### src/rtl/lupdate_mp_pkg.sv
// Shared constants and types for the lupdate_mp block.
//   FLAG_*   : values of the two-bit framing field at the top of the bus.
//   state_e  : parser FSM states.
//   CLS_BEAT : beat index at which a packet is classified.
//   DELAY    : depth of the forwarding delay line.
package lupdate_mp_pkg;

    localparam logic [1:0] FLAG_HEAD = 2'b01;
    localparam logic [1:0] FLAG_MID  = 2'b11;
    localparam logic [1:0] FLAG_TAIL = 2'b10;

    localparam int unsigned CLS_BEAT = 2;
    localparam int unsigned DELAY    = 3;

    typedef enum logic [1:0] {IDLE, HDR, CTRL, DATA} state_e;

endpackage

### src/rtl/lupdate_mp_dly.sv
// Fixed-latency delay line for the packet path, with a per-packet drop mask.
// Ports:
//   clk, rst_n             : clock, asynchronous active-low reset
//   data_i/wr_i/valid_i/valid_wr_i : input word, strobe, descriptor, descriptor strobe
//   head_i                 : a strobed head beat is on the input this cycle
//   drop_set_i             : the packet currently being parsed must be dropped
//   data_o/wr_o/valid_o/valid_wr_o : outputs DELAY cycles later; strobes masked on drop
module lupdate_mp_dly
    import lupdate_mp_pkg::*;
#(
    parameter int unsigned W = 134
) (
    input  logic         clk,
    input  logic         rst_n,
    input  logic [W-1:0] data_i,
    input  logic         wr_i,
    input  logic         valid_i,
    input  logic         valid_wr_i,
    input  logic         head_i,
    input  logic         drop_set_i,
    output logic [W-1:0] data_o,
    output logic         wr_o,
    output logic         valid_o,
    output logic         valid_wr_o
);

    // Each beat carries a small packet tag; drop decisions are stored per tag so a
    // late classification still reaches beats already in flight while older packets
    // in the line keep their own decision.
    logic [W-1:0]     data_q [DELAY];
    logic [1:0]       tag_q  [DELAY];
    logic [DELAY-1:0] wr_q;
    logic [DELAY-1:0] valid_q;
    logic [DELAY-1:0] valid_wr_q;
    logic [1:0]       cur_tag_q;
    logic [3:0]       drop_q;
    logic [1:0]       in_tag;

    assign in_tag = head_i ? cur_tag_q + 2'd1 : cur_tag_q;

    always_ff @(posedge clk or negedge rst_n) begin
        if (!rst_n) begin
            for (int s = 0; s < int'(DELAY); s++) begin
                data_q[s] <= '0;
                tag_q[s]  <= '0;
            end
            wr_q       <= '0;
            valid_q    <= '0;
            valid_wr_q <= '0;
            cur_tag_q  <= '0;
            drop_q     <= '0;
        end else begin
            cur_tag_q <= in_tag;
            if (head_i) begin
                drop_q[in_tag] <= 1'b0;
            end else if (drop_set_i) begin
                drop_q[cur_tag_q] <= 1'b1;
            end
            data_q[0] <= data_i;
            tag_q[0]  <= in_tag;
            for (int s = 1; s < int'(DELAY); s++) begin
                data_q[s] <= data_q[s-1];
                tag_q[s]  <= tag_q[s-1];
            end
            wr_q       <= {wr_q[DELAY-2:0], wr_i};
            valid_q    <= {valid_q[DELAY-2:0], valid_i};
            valid_wr_q <= {valid_wr_q[DELAY-2:0], valid_wr_i};
        end
    end

    assign data_o     = data_q[DELAY-1];
    assign valid_o    = valid_q[DELAY-1];
    assign wr_o       = wr_q[DELAY-1] & ~drop_q[tag_q[DELAY-1]];
    assign valid_wr_o = valid_wr_q[DELAY-1] & ~drop_q[tag_q[DELAY-1]];

endmodule

### src/rtl/lupdate_mp.sv
// Local-update block: forwards packets with a fixed delay and turns control packets
// addressed to the local MAC into atomic writes on a bank of configuration registers.
// Ports:
//   clk, rst_n                         : clock, asynchronous active-low reset
//   in_lu_data/_wr/_valid/_valid_wr    : packet input (flags, invalid-byte count, data)
//   in_local_mac_id                    : local MAC address
//   out_lu_data/_wr/_valid/_valid_wr   : delayed packet output, strobes masked on drop
//   out_local_mac_id                   : registered copy of the local MAC
//   cfg_regs                           : live registers, register i at [i*REG_W +: REG_W]
//   cfg_update                         : one-cycle pulse when a control packet commits
//   ctrl_pkt_cnt, bad_wr_cnt           : statistics, only with LUPDATE_MP_CNT_EN defined
module lupdate_mp
    import lupdate_mp_pkg::*;
#(
    parameter int unsigned DW        = 128,
    parameter int unsigned NUM_REGS  = 8,
    parameter int unsigned REG_W     = 32,
    parameter logic [3:0]  CTRL_TYPE = 4'hf,
    parameter bit          DROP_CTRL = 1'b1
) (
    input  logic                      clk,
    input  logic                      rst_n,
    input  logic [DW+5:0]             in_lu_data,
    input  logic                      in_lu_data_wr,
    input  logic                      in_lu_data_valid,
    input  logic                      in_lu_data_valid_wr,
    input  logic [47:0]               in_local_mac_id,
    output logic [DW+5:0]             out_lu_data,
    output logic                      out_lu_data_wr,
    output logic                      out_lu_data_valid,
    output logic                      out_lu_data_valid_wr,
    output logic [47:0]               out_local_mac_id,
    output logic [NUM_REGS*REG_W-1:0] cfg_regs,
    output logic                      cfg_update
`ifdef LUPDATE_MP_CNT_EN
    ,
    output logic [31:0]               ctrl_pkt_cnt,
    output logic [31:0]               bad_wr_cnt
`endif
);

    logic [1:0]       flags;
    logic             is_head, is_mid, is_tail;
    state_e           state_q;
    logic [1:0]       beat_q;
    logic [REG_W-1:0] live_q   [NUM_REGS];
    logic [REG_W-1:0] shadow_q [NUM_REGS];
    logic [REG_W-1:0] shadow_d [NUM_REGS];
    logic             cfg_update_q;
    logic [47:0]      mac_q;
    logic [7:0]       wr_idx;
    logic             wr_en, wr_ok, commit, cls_now, cls_hit;

    assign flags   = in_lu_data[DW+5:DW+4];
    assign is_head = in_lu_data_wr && (flags == FLAG_HEAD);
    assign is_mid  = in_lu_data_wr && (flags == FLAG_MID);
    assign is_tail = in_lu_data_wr && (flags == FLAG_TAIL);

    assign wr_idx  = in_lu_data[DW-9:DW-16];
    assign wr_en   = (state_q == CTRL) && (is_mid || is_tail) && in_lu_data[DW-1];
    assign wr_ok   = wr_en && (32'(wr_idx) < NUM_REGS);
    assign commit  = (state_q == CTRL) && is_tail;
    assign cls_hit = (in_lu_data[DW-1:DW-48] == in_local_mac_id) &&
                     (in_lu_data[11:8] == CTRL_TYPE);
    // Reaching beat 2 while still in HDR implies the strobe was continuous.
    assign cls_now = (state_q == HDR) && (is_mid || is_tail) && (beat_q == 2'(CLS_BEAT));

    // Shadow next state: reload from live on any head (including aborts), else stage a write.
    always_comb begin
        for (int i = 0; i < int'(NUM_REGS); i++) shadow_d[i] = shadow_q[i];
        if (is_head) begin
            for (int i = 0; i < int'(NUM_REGS); i++) shadow_d[i] = live_q[i];
        end else if (wr_ok) begin
            for (int i = 0; i < int'(NUM_REGS); i++) begin
                if (wr_idx == 8'(i)) shadow_d[i] = in_lu_data[REG_W-1:0];
            end
        end
    end

    always_ff @(posedge clk or negedge rst_n) begin
        if (!rst_n) begin
            state_q      <= IDLE;
            beat_q       <= '0;
            cfg_update_q <= 1'b0;
            mac_q        <= '0;
            for (int i = 0; i < int'(NUM_REGS); i++) begin
                shadow_q[i] <= '0;
                live_q[i]   <= '0;
            end
        end else begin
            mac_q        <= in_local_mac_id;
            cfg_update_q <= commit;
            for (int i = 0; i < int'(NUM_REGS); i++) shadow_q[i] <= shadow_d[i];
            if (commit) begin
                for (int i = 0; i < int'(NUM_REGS); i++) live_q[i] <= shadow_d[i];
            end
            if (is_head) begin
                state_q <= HDR;
                beat_q  <= 2'd1;
            end else begin
                unique case (state_q)
                    IDLE: ;
                    HDR: begin
                        if (!in_lu_data_wr) begin
                            state_q <= DATA;
                        end else if (is_tail) begin
                            state_q <= IDLE;
                        end else if (is_mid) begin
                            if (beat_q == 2'(CLS_BEAT)) state_q <= cls_hit ? CTRL : DATA;
                            else                        beat_q  <= beat_q + 2'd1;
                        end
                    end
                    CTRL, DATA: if (is_tail) state_q <= IDLE;
                    default: state_q <= IDLE;
                endcase
            end
        end
    end

`ifdef LUPDATE_MP_CNT_EN
    logic [31:0] ctrl_cnt_q, bad_cnt_q;

    always_ff @(posedge clk or negedge rst_n) begin
        if (!rst_n) begin
            ctrl_cnt_q <= '0;
            bad_cnt_q  <= '0;
        end else begin
            if (commit)          ctrl_cnt_q <= ctrl_cnt_q + 32'd1;
            if (wr_en && !wr_ok) bad_cnt_q  <= bad_cnt_q + 32'd1;
        end
    end

    assign ctrl_pkt_cnt = ctrl_cnt_q;
    assign bad_wr_cnt   = bad_cnt_q;
`endif

    for (genvar g = 0; g < int'(NUM_REGS); g++) begin : g_cfg
        assign cfg_regs[g*REG_W +: REG_W] = live_q[g];
    end

    assign cfg_update       = cfg_update_q;
    assign out_local_mac_id = mac_q;

    lupdate_mp_dly #(
        .W (DW + 6)
    ) u_dly (
        .clk        (clk),
        .rst_n      (rst_n),
        .data_i     (in_lu_data),
        .wr_i       (in_lu_data_wr),
        .valid_i    (in_lu_data_valid),
        .valid_wr_i (in_lu_data_valid_wr),
        .head_i     (is_head),
        .drop_set_i (DROP_CTRL && cls_now && cls_hit),
        .data_o     (out_lu_data),
        .wr_o       (out_lu_data_wr),
        .valid_o    (out_lu_data_valid),
        .valid_wr_o (out_lu_data_valid_wr)
    );

endmodule

### config.mk
export PLATFORM = asap7
export DESIGN_NAME = lupdate_mp
export DESIGN_NICKNAME = d
export VERILOG_FILES = /design/src/rtl/lupdate_mp_pkg.sv /design/src/rtl/lupdate_mp_dly.sv /design/src/rtl/lupdate_mp.sv
export SDC_FILE = /design/constraint.sdc
export NUM_CORES = 1
export LEC_CHECK = 0
export ABC_AREA = 1
export BUFFER_PORTS_ARGS = -buffer_cell BUFx2_ASAP7_75t_R
export CAP_MARGIN = 30
export CORE_ASPECT_RATIO = 0.7
export CORE_UTILIZATION = 40
export CORNER = BC
export DETAILED_ROUTE_END_ITERATION = 12
export PLACE_DENSITY = 0.64
export SLEW_MARGIN = 25
export SYNTH_ARGS = -nofsm -noshare
export SYNTH_HDL_FRONTEND = slang
export SYNTH_HIERARCHICAL = 1
export SYNTH_MINIMUM_KEEP_SIZE = 0
export SYNTH_SLANG_ARGS = --single-unit
### constraint.sdc
# times in ps, capacitances in fF
create_clock -name clk -period 290 [get_ports clk]
set_input_delay 58 -clock clk [delete_from_list [all_inputs] [get_ports clk]]
set_output_delay 58 -clock clk [all_outputs]
set_load 5 [all_outputs]
[Word-level counts from Yosys, hierarchy flattened]
Index checks and enable logic that the tools add are counted.
Storage, ports and cells
  flip-flop bits (word level): 986
  bits in latches: 0
  RAM bits: 0
  memory bits (read-only): 0
  bits of input ports: 187
  output and inout bits: 442
  logic and storage cells: 121
  memories kept: 0
Operators by class
  add/sub/neg operators: 2
  $mul: 0
  div/mod/pow operators: 0
  $lt $le $gt $ge: 6
  eq/ne operators: 21
  shifts and indexed selects: 0
  multiplexer cells: 33
  bitwise gates (word level): 6
  reduce and logical (&&, ||, !) cells: 23
Operator list (count)
  2-to-1 mux 256 bit: 2
  2-to-1 mux 32 bit: 8
  == test 48 bit: 1
  == test 8 x 3 -> 1 bit, second input constant: 4
  2-to-1 mux 2 bit: 13
  == test 8 x 2 -> 1 bit, second input constant: 2
  logical AND 1 bit: 13
  == test 2 bit, second input constant: 5
  < comparator 2 x 3 -> 1 bit, second input constant: 3
  == test 8 x 1 -> 1 bit, second input constant: 1
  zero test 8 bit: 1
  < comparator 8 x 4 -> 1 bit, second input constant: 1
  2-to-1 mux 4 bit: 2
  nonzero test 2 bit: 4
  != test 5 x 3 -> 1 bit, second input constant: 1
  != test 5 x 4 -> 1 bit, second input constant: 1
  AND reduction 5 bit: 1
  adder 2 x 1 -> 2 bit, second input constant: 2
  AND 4 bit: 1
  demux 1 bit (select 2 bit): 2
  == test 2 x 1 -> 1 bit, second input constant: 2
  == test 4 bit, second input constant: 1
  >= comparator 2 x 1 -> 1 bit, second input constant: 2
  2-to-1 mux 1 bit: 4
  12 further kinds: 14

[Longest topological paths before layout]
Gate-level depths: netlist (run 1).
  depth in word-level cells: 10
  depth in mapped cells: 12

[Cells and area by module]
The synthesis (run 1) kept the hierarchy.
By module, submodules not included
  lupdate_mp: instances 1, cells each 3685, area an instance 500.211 um^2, sequential area each 214.180 um^2
  lupdate_mp_dly: instances 1, cells each 1004, area an instance 191.290 um^2, sequential area each 159.593 um^2

[Worst setup path after synthesis (run 1)]
Ideal clock, no wire load.
  path kind: input -> register
  from: input in_lu_data[117]
  to: register live_q (netlist bit cfg_regs[226])
  setup time: 15.2 ps
  arrival time: 206.2 ps
  required time: 274.8 ps
  slack: 68.6 ps
  stages on the path: 10
  buffers on the path: 2
  path through: OR4x1 -> BUFx6f -> INVx8 -> NAND2x2 -> INVx3 -> BUFx3 -> NAND3x1 -> NAND2x1 -> AOI21x1 -> AOI21x1
On the way
  cells in the longest elaborated chain, start to end: 4
  elaborated cells between the ends (all ways): 6
  those cells by class: order compare: 1; eq/ne: 1; mux: 3; reduce/logical: 1
Ends and longest elaborated chain
  from (decl): RTL line lupdate_mp.sv:23  | input logic [DW+5:0] in_lu_data,
  < comparator 8 x 4 -> 1 bit / == test 8 x 3 -> 1 bit (equally long branches): RTL line lupdate_mp.sv:61, lupdate_mp.sv:75
  logical AND 1 bit / 2-to-1 mux 32 bit (equally long branches): RTL line lupdate_mp.sv:61, lupdate_mp.sv:75
  2-to-1 mux 256 bit (*): RTL line lupdate_mp.sv:73  | end else if (wr_ok) begin
  2-to-1 mux 256 bit (*): RTL line lupdate_mp.sv:71  | if (is_head) begin
  to (signal, indexed assignment): RTL line lupdate_mp.sv:88  | live_q[i] <= '0;
  to (decl): RTL line lupdate_mp.sv:46  | logic [REG_W-1:0] live_q [NUM_REGS];
Every way passes the cells marked *; elsewhere a longest branch is shown, timed or not.
A chain may end at the register's enable or synchronous reset.

[Worst setup path after layout (run 1)]
  from: register state_q[0]
  to: register live_q (netlist bit cfg_regs[71])
On the way
  cells in the longest elaborated chain, start to end: 6
  elaborated cells between the ends (all ways): 7
  those cells by class: eq/ne: 1; mux: 2; reduce/logical: 4
Ends and longest elaborated chain
  from (decl): RTL line lupdate_mp.sv:44  | state_e state_q;
  from (signal assigned): RTL line lupdate_mp.sv:109  | if (beat_q == 2'(CLS_BEAT)) state_q <= cls_hit ? CTRL : DATA;
  == test 2 bit (*): RTL line lupdate_mp.sv:60, lupdate_mp.sv:62
  logical AND 1 bit (2 in series): RTL line lupdate_mp.sv:60  | assign wr_en = (state_q == CTRL) && (is_mid || is_tail) && in_lu_data[DW-1];
  logical AND 1 bit: RTL line lupdate_mp.sv:61  | assign wr_ok = wr_en && (32'(wr_idx) < NUM_REGS);
  2-to-1 mux 256 bit: RTL line lupdate_mp.sv:73
  2-to-1 mux 256 bit: RTL line lupdate_mp.sv:71
Marks and branches as above.

==> summary.md, run 1 <==
| Metric | Value |
|---|---|
| GRT M2 Usage | `0.261` |
| Crit path max fanout | `19` |
| CTS Buf Count | `between 40 and 50` |
| Tot GR Track Use | `0.112` |
| Slowest-stage cell, CP | `DFFASRHQNx1` |
| Layout Nets | `6832` |
| CP Launch Point | `state_q[0]` |
| Final hold vios | `0` |
| Final setup fails | `0` |
| Core area | `around 1700 sq um` |
| Most frequent CP cell | `AOI21x1` |
| Ant. Diodes | `0` |
| DRT Wirelength | `~18 mm` |
| CP Data Arrival Time | `around 320 ps` |
| DRT antenna net count | `0` |
| Grt M4 use | `0.0337` |
| Synth cell types | `41` |
| Most frequent cells in the layout | `INVx1, BUFx2, DFFASRHQNx1, TIEHIx1, AOI21x1` |
| Number of remaining DRC errors | `0` |
| Synth Cell Area | `between 600 and 700 sq um` |
| Normalized max-slew margin | `0.385` |
| Commonest non-fill, non-tap cell in the layout | `INVx1` |
| Vias per cell | `about 6.8` |
| Flop-to-flop setup slack | `roughly 34 ps` |
| HP Class | `in -> reg` |
| GR Util M3 | `0.229` |
| Area leader, netlist | `DFFASRHQNx1` |
| Post-synthesis sequential area ratio | `0.541` |
| Largest net degree at the start of global routing | `97` |
| Worst path depth | `10` |
| Slew Limit Fails | `0` |
| CP Launch Type | `flip-flop` |
| Detailed Routing Iterations Pass 1 | `6` |
| Cell breakdown of the critical path | `INVx2 -> OR4x2 -> NOR2x1 -> NAND2x2 -> BUFx6f -> BUFx3 -> OAI21x1 -> NAND2x1 -> AOI21x1 -> AOI21x1` |
| Share of post-route cells with drive strength above 1 | `0.228` |
| Crit path required time | `about 350 ps` |
| Syn Area/Cell | `~0.15 sq um` |
| Reg-to-reg endpoint | `cfg_regs[71]` |
| Iteration-0 DRC Markers | `1104` |
| Routed WL per cell | `2.57 um` |
| Worst Tran Pin Value | `approximately 200 ps` |
| Busiest grt layer | `M2` |
| CP top delay family | `simple AND/OR/NAND/NOR gates` |
| Period utilization | `0.884` |
| Clk sinks | `986` |
| Yosys reg bits | `approximately 990` |
| Worst setup path endpoint | `cfg_regs[71]` |
| Reg2reg start | `state_q[0]` |
| CP bufs+invs | `3` |
| P&R area growth vs syn | `21.4%` |
| Largest cells by area after synthesis | `DFFASRHQNx1, AOI21x1, INVx1` |
| Vias in the first global route | `between 40000 and 50000` |
| Grt total ovfl | `0` |
| Final GP Congestion | `0.585` |
| Final min period | `about 260 ps` |
| Dominant synthesized flop cell | `DFFASRHQNx1` |
| Critical path capture point type | `flip-flop` |
| Number of synthesis warnings | `33` |
| CTS H-Tree Depth | `2` |
| R2R cell count | `10` |
| Async S/R FF share, synth | `1.00` |
| # hold bufs at CTS | `roughly 520` |
| MaxCap Viol Count | `0` |
| # IOs | `about 630` |
| Placed insts | `between 6000 and 7000` |
| Worst-path clk slew | `17 ps` |
| Initial Util | `0.403` |
| PortBufs | `approximately 630` |
| Status | `completed` |
| Worst vdd ir | `about 8100 uV` |
| Bufs on Longest Clock Path | `3` |
| # resized after CTS | `0` |
| First-pass GRT wire length | `26.1 mm` |
| Max Fclk | `~4 GHz` |
| Cells after synthesis | `between 4000 and 5000` |
| Leakage | `about 380 nW` |
| Vias | `between 40000 and 50000` |
| CTS tree | `built` |
| Fillers | `8287` |
| Die Y | `roughly 37 um` |
| CP max stage delay | `49 ps` |
| Rows | `about 130` |
| Crit Path Class | `reg -> reg` |
| DP HPWL | `12.0 mm` |
| Yosys top cell area share | `0.541` |
| Clock Latency Late Sink | `between 70 and 80 ps` |
| RSZ-0062 raised after global routing | `false` |
| Layout Cells excl Fill | `7005` |
| CTS Root Cell | `BUFx16f` |
| Die area | `1900 sq um` |
| # Post-CTS Setup Buffers | `0` |
| Clock skew | `about 11 ps` |
| PwrDens | `around 22000 nW/um^2` |
| Die Width | `roughly 52 um` |
| Setup TNS | `0 ps` |
==> power by group <==
| group | switching [mW] | internal, mW | leakage [nW] |
|---|---|---|---|
| logic | 4.95 | 2.50 | 239 |
| clock network | 1.93 | 2.40 | 25.5 |
| registers | 0.418 | 6.35 | 114 |
==> cell usage after synthesis (all sizes together), types with 3 or more instances <==
cell,instances
INV,1280
DFFASRHQN,986
AOI21,520
BUF,414
NAND2,304
NOR2,301
AND3,269
OAI21,262
NAND3,260
XOR2,25
XNOR2,23
OR4,8
AND2,7
AO21,6
NOR3,5
OA21,4
AND4,3
OR3,3
==> layout make-up <==
| class | count | area [sq um] | share of cell area |
|---|---|---|---|
| Sequential cell | 986 | 374 | 0.445 |
| Multi-Input combinational cell | 2007 | 223 | 0.266 |
| Timing Repair Buffer | 1336 | 106 | 0.126 |
| Inverter | 1280 | 56.6 | 0.0674 |
| Tie cell | 986 | 43.1 | 0.0514 |
| Clock buffer | 60 | 22.3 | 0.0266 |
| Tap cell | 321 | 9.36 | 0.0111 |
| Clock inverter | 29 | 5.15 | 0.00613 |
==> per-stage QoR <==
stage	utilization	instance area [sq um]	hold WS (ps)	total power [mW]	setup slack [ps]
after CTS	0.490	840	0.0652	18.6	17.7
after global routing	0.490	840	3.80	19.2	22.2
after global placement	0.451	774	30.9	14.1	7.54
after detailed placement	0.451	774	31.1	14.2	7.47
after floorplan	-	735	30.8	12.5	68.6
final	0.490	840	12.9	18.6	33.6
==> sequential cells by signal (all words and copies together) (netlist names) <==
| name | count |
|---|---|
| u_dly/data_o | 134 |
| u_dly/wr_q | 3 |
| shadow_q | 256 |
| u_dly/tag_q | 4 |
| cfg_regs | 256 |
| beat_q | 2 |
| out_local_mac_id | 48 |
| u_dly/valid_q | 3 |
| u_dly/valid_wr_q | 3 |
| state_q | 2 |
| cfg_update | 1 |
| u_dly/cur_tag_q | 2 |
| u_dly/drop_q | 4 |
| u_dly/data_q | 268 |
==> cells by family (layout without fill, tap and decap cells) <==
group	Yosys count	after routing	share of synthesized area
XOR/XNOR	48	48	0.0111
AO/OA/AOI/OAI	796	796	0.134
other	2	986	0.000127
AND/OR/NAND/NOR	1163	1163	0.177
buffers and inverters	1694	2705	0.137
flip-flops	986	986	0.541
==> layer usage <==
| layer | routed length (um) | up-vias |
|---|---|---|
| M7 | 0 | - |
| M6 | 0 | 2 |
| M5 | 834 | 2 |
| M4 | 2120 | 665 |
| M3 | 8800 | 3267 |
| M2 | 6250 | 26800 |
| M1 | - | 16700 |
==> worst reg2reg max path, delay by kind of cell, from the launching register on <==
kind	cells	stage delay, ps
AO/OA/AOI/OAI	3	50
buffers and inverters	3	66
flip-flops	1	49
AND/OR/NAND/NOR	4	78
==> how the worst min path moves through the flow <==
stage / start / end / slack (ps) / depth (start not counted)
floorplan: u_dly/data_q[134] / u_dly/data_o[0] / 31 / 1
global placement: u_dly/data_q[191] / u_dly/data_o[57] / 31 / 1
detailed placement: u_dly/data_q[263] / u_dly/data_o[129] / 31 / 1
CTS: in_lu_data[126] / u_dly/data_q[394] / 0.07 / 4
global route: in_lu_data[11] / u_dly/data_q[279] / 4 / 2
finish: in_lu_data[11] / u_dly/data_q[279] / 13 / 2
No activity file was read; power rests on OpenSTA's default activity.
==> inputs of run 2 (changes only) <==
==> constraint.sdc (replaced) <==
# times in ps, capacitances in fF
create_clock -name clk -period 290 [get_ports clk]
set_input_delay 14.5 -clock clk [delete_from_list [all_inputs] [get_ports clk]]
set_output_delay 14.5 -clock clk [all_outputs]
set_load 5 [all_outputs]
==> summary.md, run 2 (synthesized netlist as in run 1, its figures left out) <==
| Metric | Value |
|---|---|
| Status | `completed` |
| Layout Cells excl Fill | `7645 (+9.1%)` |
| Share of post-route cells with drive strength above 1 | `0.295 (+0.0675)` |
| Die Width | `51.7 um (unchanged)` |
| DRT antenna net count | `0 (unchanged)` |
| Crit path max fanout | `29 (+10)` |
| CTS tree | `built` |
| Clock skew | `13.4 ps (+2.75 ps)` |
| Final hold vios | `0 (unchanged)` |
| Slew Limit Fails | `0 (unchanged)` |
| Leakage | `404 nW (+6.8%)` |
| Ant. Diodes | `0 (unchanged)` |
| Layout Nets | `7472 (+9.4%)` |
| CTS Buf Count | `49 (+2.1%)` |
| Die area | `1900 sq um (unchanged)` |
| P&R area growth vs syn | `28.2%` |
| Max reg flops | `268 (unchanged)` |
| Most frequent cells in the layout | `BUFx2, INVx1, DFFASRHQNx1, TIEHIx1, AOI21x1` |
| Initial Util | `0.403 (unchanged)` |
| CP Data Arrival Time | `332 ps (+11 ps)` |
| Flop-to-flop setup slack | `20 ps (-13 ps)` |
| DRT Wirelength | `20.5 mm (+14%)` |
| Period utilization | `0.931 (+0.0463)` |
| Rows | `128 (unchanged)` |
| Max Fclk | `3.71 GHz (-5.0%)` |
| Worst vdd ir | `9710 uV (+21%)` |
| PwrDens | `21400 nW/um^2 (-3.1%)` |
| Vias per cell | `6.76 (-0.17%)` |
| Commonest non-fill, non-tap cell in the layout | `BUFx2` |
| Core area | `1720 sq um (unchanged)` |
| # resized after CTS | `0 (unchanged)` |
| PortBufs | `628 (unchanged)` |
| # IOs | `629 (unchanged)` |
| MaxCap Viol Count | `0 (unchanged)` |
| Largest net degree at the start of global routing | `208 (+110%)` |
| Routed WL per cell | `2.67 um (+4.1%)` |
| Bufs on Longest Clock Path | `3 (unchanged)` |
| CP Launch Type | `flip-flop` |
| Reg-to-reg endpoint | `cfg_regs[108]` |
| Iteration-0 DRC Markers | `1204 (+9.1%)` |
| Grt total ovfl | `0 (unchanged)` |
| CTS H-Tree Depth | `2 (unchanged)` |
| Vias in the first global route | `46800 (+11%)` |
| Clock Latency Late Sink | `80 ps (+3 ps)` |
| DP HPWL | `11.9 mm (-1.0%)` |
| Final GP Congestion | `0.576 (-1.4%)` |
| First-pass GRT wire length | `29.1 mm (+12%)` |
| Worst Tran Pin Value | `269 ps (+72.5 ps)` |
| Final setup fails | `0 (unchanged)` |
| RSZ-0062 raised after global routing | `false` |
| Clk sinks | `986 (unchanged)` |
| R2R cell count | `10 (unchanged)` |
| Reg2reg start | `state_q[0]` |
| Number of remaining DRC errors | `0 (unchanged)` |
| Hold worst-path end | `u_dly/data_q[274]` |
| Crit Path Class | `reg -> reg` |
| Normalized max-slew margin | `0.159 (-0.227)` |
| Hold path startpoint | `in_lu_data[6]` |
| Crit path required time | `352 ps (-2 ps)` |
| Final min period | `270 ps (+13.4 ps)` |
| Tot GR Track Use | `0.127 (+0.0145)` |
| Hold Path Depth | `4 (+2)` |
| Vias | `51700 (+8.9%)` |
| Detailed Routing Iterations Pass 1 | `4 (-2)` |
| Fillers | `7879 (-4.9%)` |
| Placed insts | `6368 (-0.42%)` |
| Setup TNS | `0 ps (unchanged)` |
| Worst-path clk slew | `20 ps (+2 ps)` |
| Largest reg by FF count | `u_dly/data_q` |
| HP Class | `in -> reg` |
| Die Y | `36.8 um (unchanged)` |
| CTS Root Cell | `BUFx16f` |
| Critical path capture point type | `flip-flop` |
[run 2: changes by cell type in the layout (fill, tap and decap cells not counted), moves of 3 or more]
| cell | before | now |
|---|---|---|
| BUFx16f | 5 | 8 |
| BUFx2 | 1152 | 1810 |
| INVx3 | 12 | 15 |
| BUFx3 | 112 | 97 |
| BUFx6f | 70 | 61 |
[run 2: repair_timing]
| action | CTS | global route |
|---|---|---|
| endpoints found under the hold margin | 402 | 0 |
| setup buffers | 0 | 0 |
| hold buffers | 1183 | 0 |
[run 2: cell type report]
cell class / count / area (sq um) / share of cell area
inverter: 1280 / 56.6 / 0.0638
clock inverter: 32 / 5.51 / 0.00622
tie: 986 / 43.1 / 0.0487
multi-input combinational: 2007 / 223 / 0.252
clock buffer: 58 / 23.2 / 0.0262
tap: 321 / 9.36 / 0.0106
sequential: 986 / 374 / 0.422
timing repair buffer: 1975 / 152 / 0.171
[run 2: per-layer routing]
layer  up-vias  part of all wire  track usage  wire (um)
M3        3954              0.48        0.257       9870
M4         938              0.12       0.0432       2540
M7           -           0.00083     0.000845         17
M5           6             0.073       0.0540       1490
M6           4          0.000098     0.000130          2
M1       18000                 -            -          -
M2       28800              0.32        0.270       6540
[run 2: how the worst max path moves through the flow]
stage / start / depth (start not counted) / slack [ps] / to
6_report: state_q[0] / 10 / 20 / cfg_regs[108]
4_1_cts: state_q[0] / 10 / 35 / cfg_regs[108]
3_5_place_dp: in_lu_data[117] / 10 / 47 / cfg_regs[20]
5_1_grt: state_q[0] / 10 / 15 / cfg_regs[105]
3_3_place_gp: in_lu_data[117] / 10 / 49 / cfg_regs[20]
2_1_floorplan: state_q[0] / 9 / 84 / cfg_regs[55]
[run 2: critical path: stages, from the launching register on]
cell	delay, ps
DFFASRHQNx1	49
INVx2	13
OR4x2	38
NOR2x1	15
NAND2x2	10
BUFx6f	18
BUFx6f	25
OAI21x1	20
NAND2x1	10
AOI21x1	12
AOI21x1	8
[run 2: stage by stage]
stage | total power, mW | instance area [sq um] | utilization | hold WS (ps) | setup slack (ps)
after CTS | 19.0 | 885 | 0.516 | 0.328 | 35.2
after floorplan | 12.5 | 735 | - | -2.40 | 84.4
after detailed placement | 14.2 | 770 | 0.449 | 15.6 | 46.7
after global placement | 14.1 | 770 | 0.449 | 15.5 | 49.1
final | 19.0 | 886 | 0.517 | 10.4 | 20.1
after global routing | 19.6 | 886 | 0.517 | 2.31 | 14.9
[run 2: where the power goes]
group	switching [mW]	total, mW	internal (mW)
logic	5.06	7.71	2.65
clock network	1.97	4.48	2.51
registers	0.427	6.78	6.35
==> inputs of run 3 (changes only) <==
--- a/config.mk
+++ b/config.mk
@@ -8,11 +8,14 @@
 export ABC_AREA = 1
 export BUFFER_PORTS_ARGS = -buffer_cell BUFx2_ASAP7_75t_R
 export CAP_MARGIN = 30
+export CELL_PAD_IN_SITES_DETAIL_PLACEMENT = 0
+export CELL_PAD_IN_SITES_GLOBAL_PLACEMENT = 1
 export CORE_ASPECT_RATIO = 0.7
 export CORE_UTILIZATION = 40
 export CORNER = BC
 export DETAILED_ROUTE_END_ITERATION = 12
-export PLACE_DENSITY = 0.64
+export PLACE_DENSITY = 0.75
+export SETUP_SLACK_MARGIN = 30.0
 export SLEW_MARGIN = 25
 export SYNTH_ARGS = -nofsm -noshare
 export SYNTH_HDL_FRONTEND = slang
==> constraint.sdc (replaced) <==
# times in ps, capacitances in fF
create_clock -name clk -period 290 [get_ports clk]
set_input_delay 14.5 -clock clk [delete_from_list [all_inputs] [get_ports clk]]
set_output_delay 14.5 -clock clk [all_outputs]
set_load 10 [all_outputs]
==> summary.md, run 3 (synthesized netlist as in run 1, its figures left out) <==
| Metric | Value |
|---|---|
| CTS H-Tree Depth | `2 (unchanged)` |
| Routed M4 length | `2.23 mm (-12%)` |
| Critical path capture point type | `flip-flop` |
| Flop-to-flop setup slack | `30 ps (+10 ps)` |
| Worst-path clk slew | `14 ps (-6 ps)` |
| Clk sinks | `986 (unchanged)` |
| Die Y | `36.8 um (unchanged)` |
| Die area | `1900 sq um (unchanged)` |
| Setup Slack @ Placement | `42.3 ps (-4.33 ps)` |
| Routed WL per cell | `2.57 um (-3.9%)` |
| Final min period | `260 ps (-9.55 ps)` |
| Status | `completed` |
| Rows | `128 (unchanged)` |
| Share of post-route cells with drive strength above 1 | `0.296 (+0.000344)` |
| Crit path max fanout | `19 (-34%)` |
| CP Data Arrival Time | `316 ps (-15 ps)` |
| CTS Root Cell | `BUFx16f` |
| Max reg flops | `268 (unchanged)` |
| RSZ-0062 raised after global routing | `true` |
| Leakage | `408 nW (+0.84%)` |
| CP max stage delay | `47 ps (-2 ps)` |
| Clock skew | `10.9 ps (-2.50 ps)` |
| R2R cell count | `9 (-1)` |
| Highest Signal Layer | `M7` |
| Die Width | `51.7 um (unchanged)` |
| Clock Latency Late Sink | `78 ps (about the same)` |
| Core area | `1720 sq um (unchanged)` |
| # IOs | `629 (unchanged)` |
| Largest net degree at the start of global routing | `98 (-53%)` |
| DRT antenna net count | `0 (unchanged)` |
| P&R area growth vs syn | `28.1% (about the same)` |
| Most frequent CP cell | `AOI21x1` |
| Post-layout instance area | `886 sq um (about the same)` |
| Final setup fails | `0 (unchanged)` |
| PortBufs | `628 (unchanged)` |
| Setup TNS | `0 ps (unchanged)` |
| Commonest non-fill, non-tap cell in the layout | `BUFx2` |
| Tot GR Track Use | `0.122 (-0.00442)` |
| HP Class | `in -> async` |
| Vias | `51000 (-1.4%)` |
| Final setup margin | `29.7 ps (+9.55 ps)` |
| M3 routed wirelength | `9.52 mm (-3.6%)` |
| Final GP Congestion | `0.561 (-2.6%)` |
| Total power | `20.2 mW (+6.7%)` |
| Detailed Routing Iterations Pass 1 | `7 (+3)` |
| CTS tree | `built` |
| DP Area | `771 sq um (about the same)` |
| Iteration-0 DRC Markers | `1028 (-15%)` |
| Vias in the first global route | `46300 (-1.2%)` |
| Most frequent cells in the layout | `BUFx2, INVx1, DFFASRHQNx1, TIEHIx1, AOI21x1` |
| DP HPWL | `12.0 mm (+0.26%)` |
| Reg2reg start | `state_q[0]` |
| CTS Buf Count | `49 (unchanged)` |
| Crit Path Class | `reg -> reg` |
| Number of remaining DRC errors | `0 (unchanged)` |
| Worst Tran Pin Value | `232 ps (-37.6 ps)` |
| PwrDens | `22900 nW/um^2 (+6.8%)` |
| Vias per cell | `6.66 (-1.4%)` |
| Grt total ovfl | `0 (unchanged)` |
| M2 WL | `6.58 mm (+0.70%)` |
| CP Launch Type | `flip-flop` |
| Largest reg by FF count | `u_dly/data_q` |
| Slew Limit Fails | `0 (unchanged)` |
| Crit path required time | `346 ps (-6 ps)` |
| MaxCap Viol Count | `0 (unchanged)` |
| Bufs on Longest Clock Path | `3 (unchanged)` |
| Worst vdd ir | `9480 uV (-2.4%)` |
| Initial Util | `0.403 (unchanged)` |
| DRT Wirelength | `19.7 mm (-3.9%)` |
| Cell breakdown of the critical path | `INVx2 -> OR4x2 -> NOR3x2 -> BUFx6f -> BUFx12f -> NAND3x1 -> NAND2x1 -> AOI21x1 -> AOI21x1` |
| Ant. Diodes | `0 (unchanged)` |
| Final hold vios | `0 (unchanged)` |
| Max Fclk | `3.84 GHz (+3.7%)` |
| Slowest-stage cell, CP | `DFFASRHQNx1` |
| Period utilization | `0.898 (-0.0329)` |
| Normalized max-slew margin | `0.276 (+0.117)` |
| Reg-to-reg endpoint | `cfg_regs[112]` |
| Layout Nets | `7481 (+0.12%)` |
| First-pass GRT wire length | `28.3 mm (-2.9%)` |
## run 3: cell count changes in the layout (fill, tap and decap cells not counted), moves of 2 or more
cell | before | now
BUFx16f | 8 | 6
CKINVDCx5p33 | 7 | 3
BUFx3 | 97 | 102
BUFx8 | 3 | 6
INVx4 | 6 | 4
CKINVDCx10 | 2 | 0
INVx5 | 8 | 4
BUFx4f | 0 | 3
BUFx6f | 61 | 67
## run 3: worst max-delay path by stage
stage / slack (ps) / from / cells past startpoint / endpoint
4_1_cts: 36 / state_q[0] / 10 / cfg_regs[113]
6_report: 30 / state_q[0] / 9 / cfg_regs[112]
3_5_place_dp: 42 / in_lu_data[117] / 9 / cfg_regs[211]
5_1_grt: 24 / state_q[0] / 9 / cfg_regs[70]
2_1_floorplan: 84 / state_q[0] / 9 / cfg_regs[55]
3_3_place_gp: 45 / state_q[0] / 10 / cfg_regs[195]
## run 3: area by class of cell
class                      count  area, sq um
clock buffer                  67         24.4
clock inverter                19         2.90
fill                        8099          830
inverter                    1280         56.6
multi-input combinational   2008          223
sequential                   986          374
tap                          321         9.36
tie                          986         43.1
timing repair buffer        1983          152
## run 3: routing by layer
layer,vias up,track usage
M2,28600,0.268
M6,8,0.0000648
M7,-,0.00114
M5,14,0.0463
M1,18000,-
M4,827,0.0388
M3,3580,0.248
## run 3: repair_timing
action,CTS,global route
endpoints found under the setup margin,0,146
hold buffers,1179,0
gates resized for setup,0,14
setup buffers,0,6
hold endpoints to repair,757,0
## run 3: critical path: cells and delay by family, from the launching register on
family	cells	cell delay [ps]
buffers and inverters	3	62
AND/OR/NAND/NOR	4	76
AO/OA/AOI/OAI	2	22
flip-flops	1	47
## run 3: metrics by stage
stage                     cells  hold slack [ps]  utilization
after detailed placement   6377             15.6        0.449
after CTS                  7642        0.0000902        0.515
after global placement     6377             15.6        0.449
after global routing       7650             5.66        0.516
final                      7650             10.7        0.516
after floorplan            5673            -2.40            -
## run 3: report_power, final
group          total [mW]  internal, mW  leakage, nW  switching (mW)
logic                9.02          2.65          267            6.36
registers            6.78          6.36          114           0.425
clock network        4.44          2.56         26.4            1.88
total                20.2          11.6          408            8.67
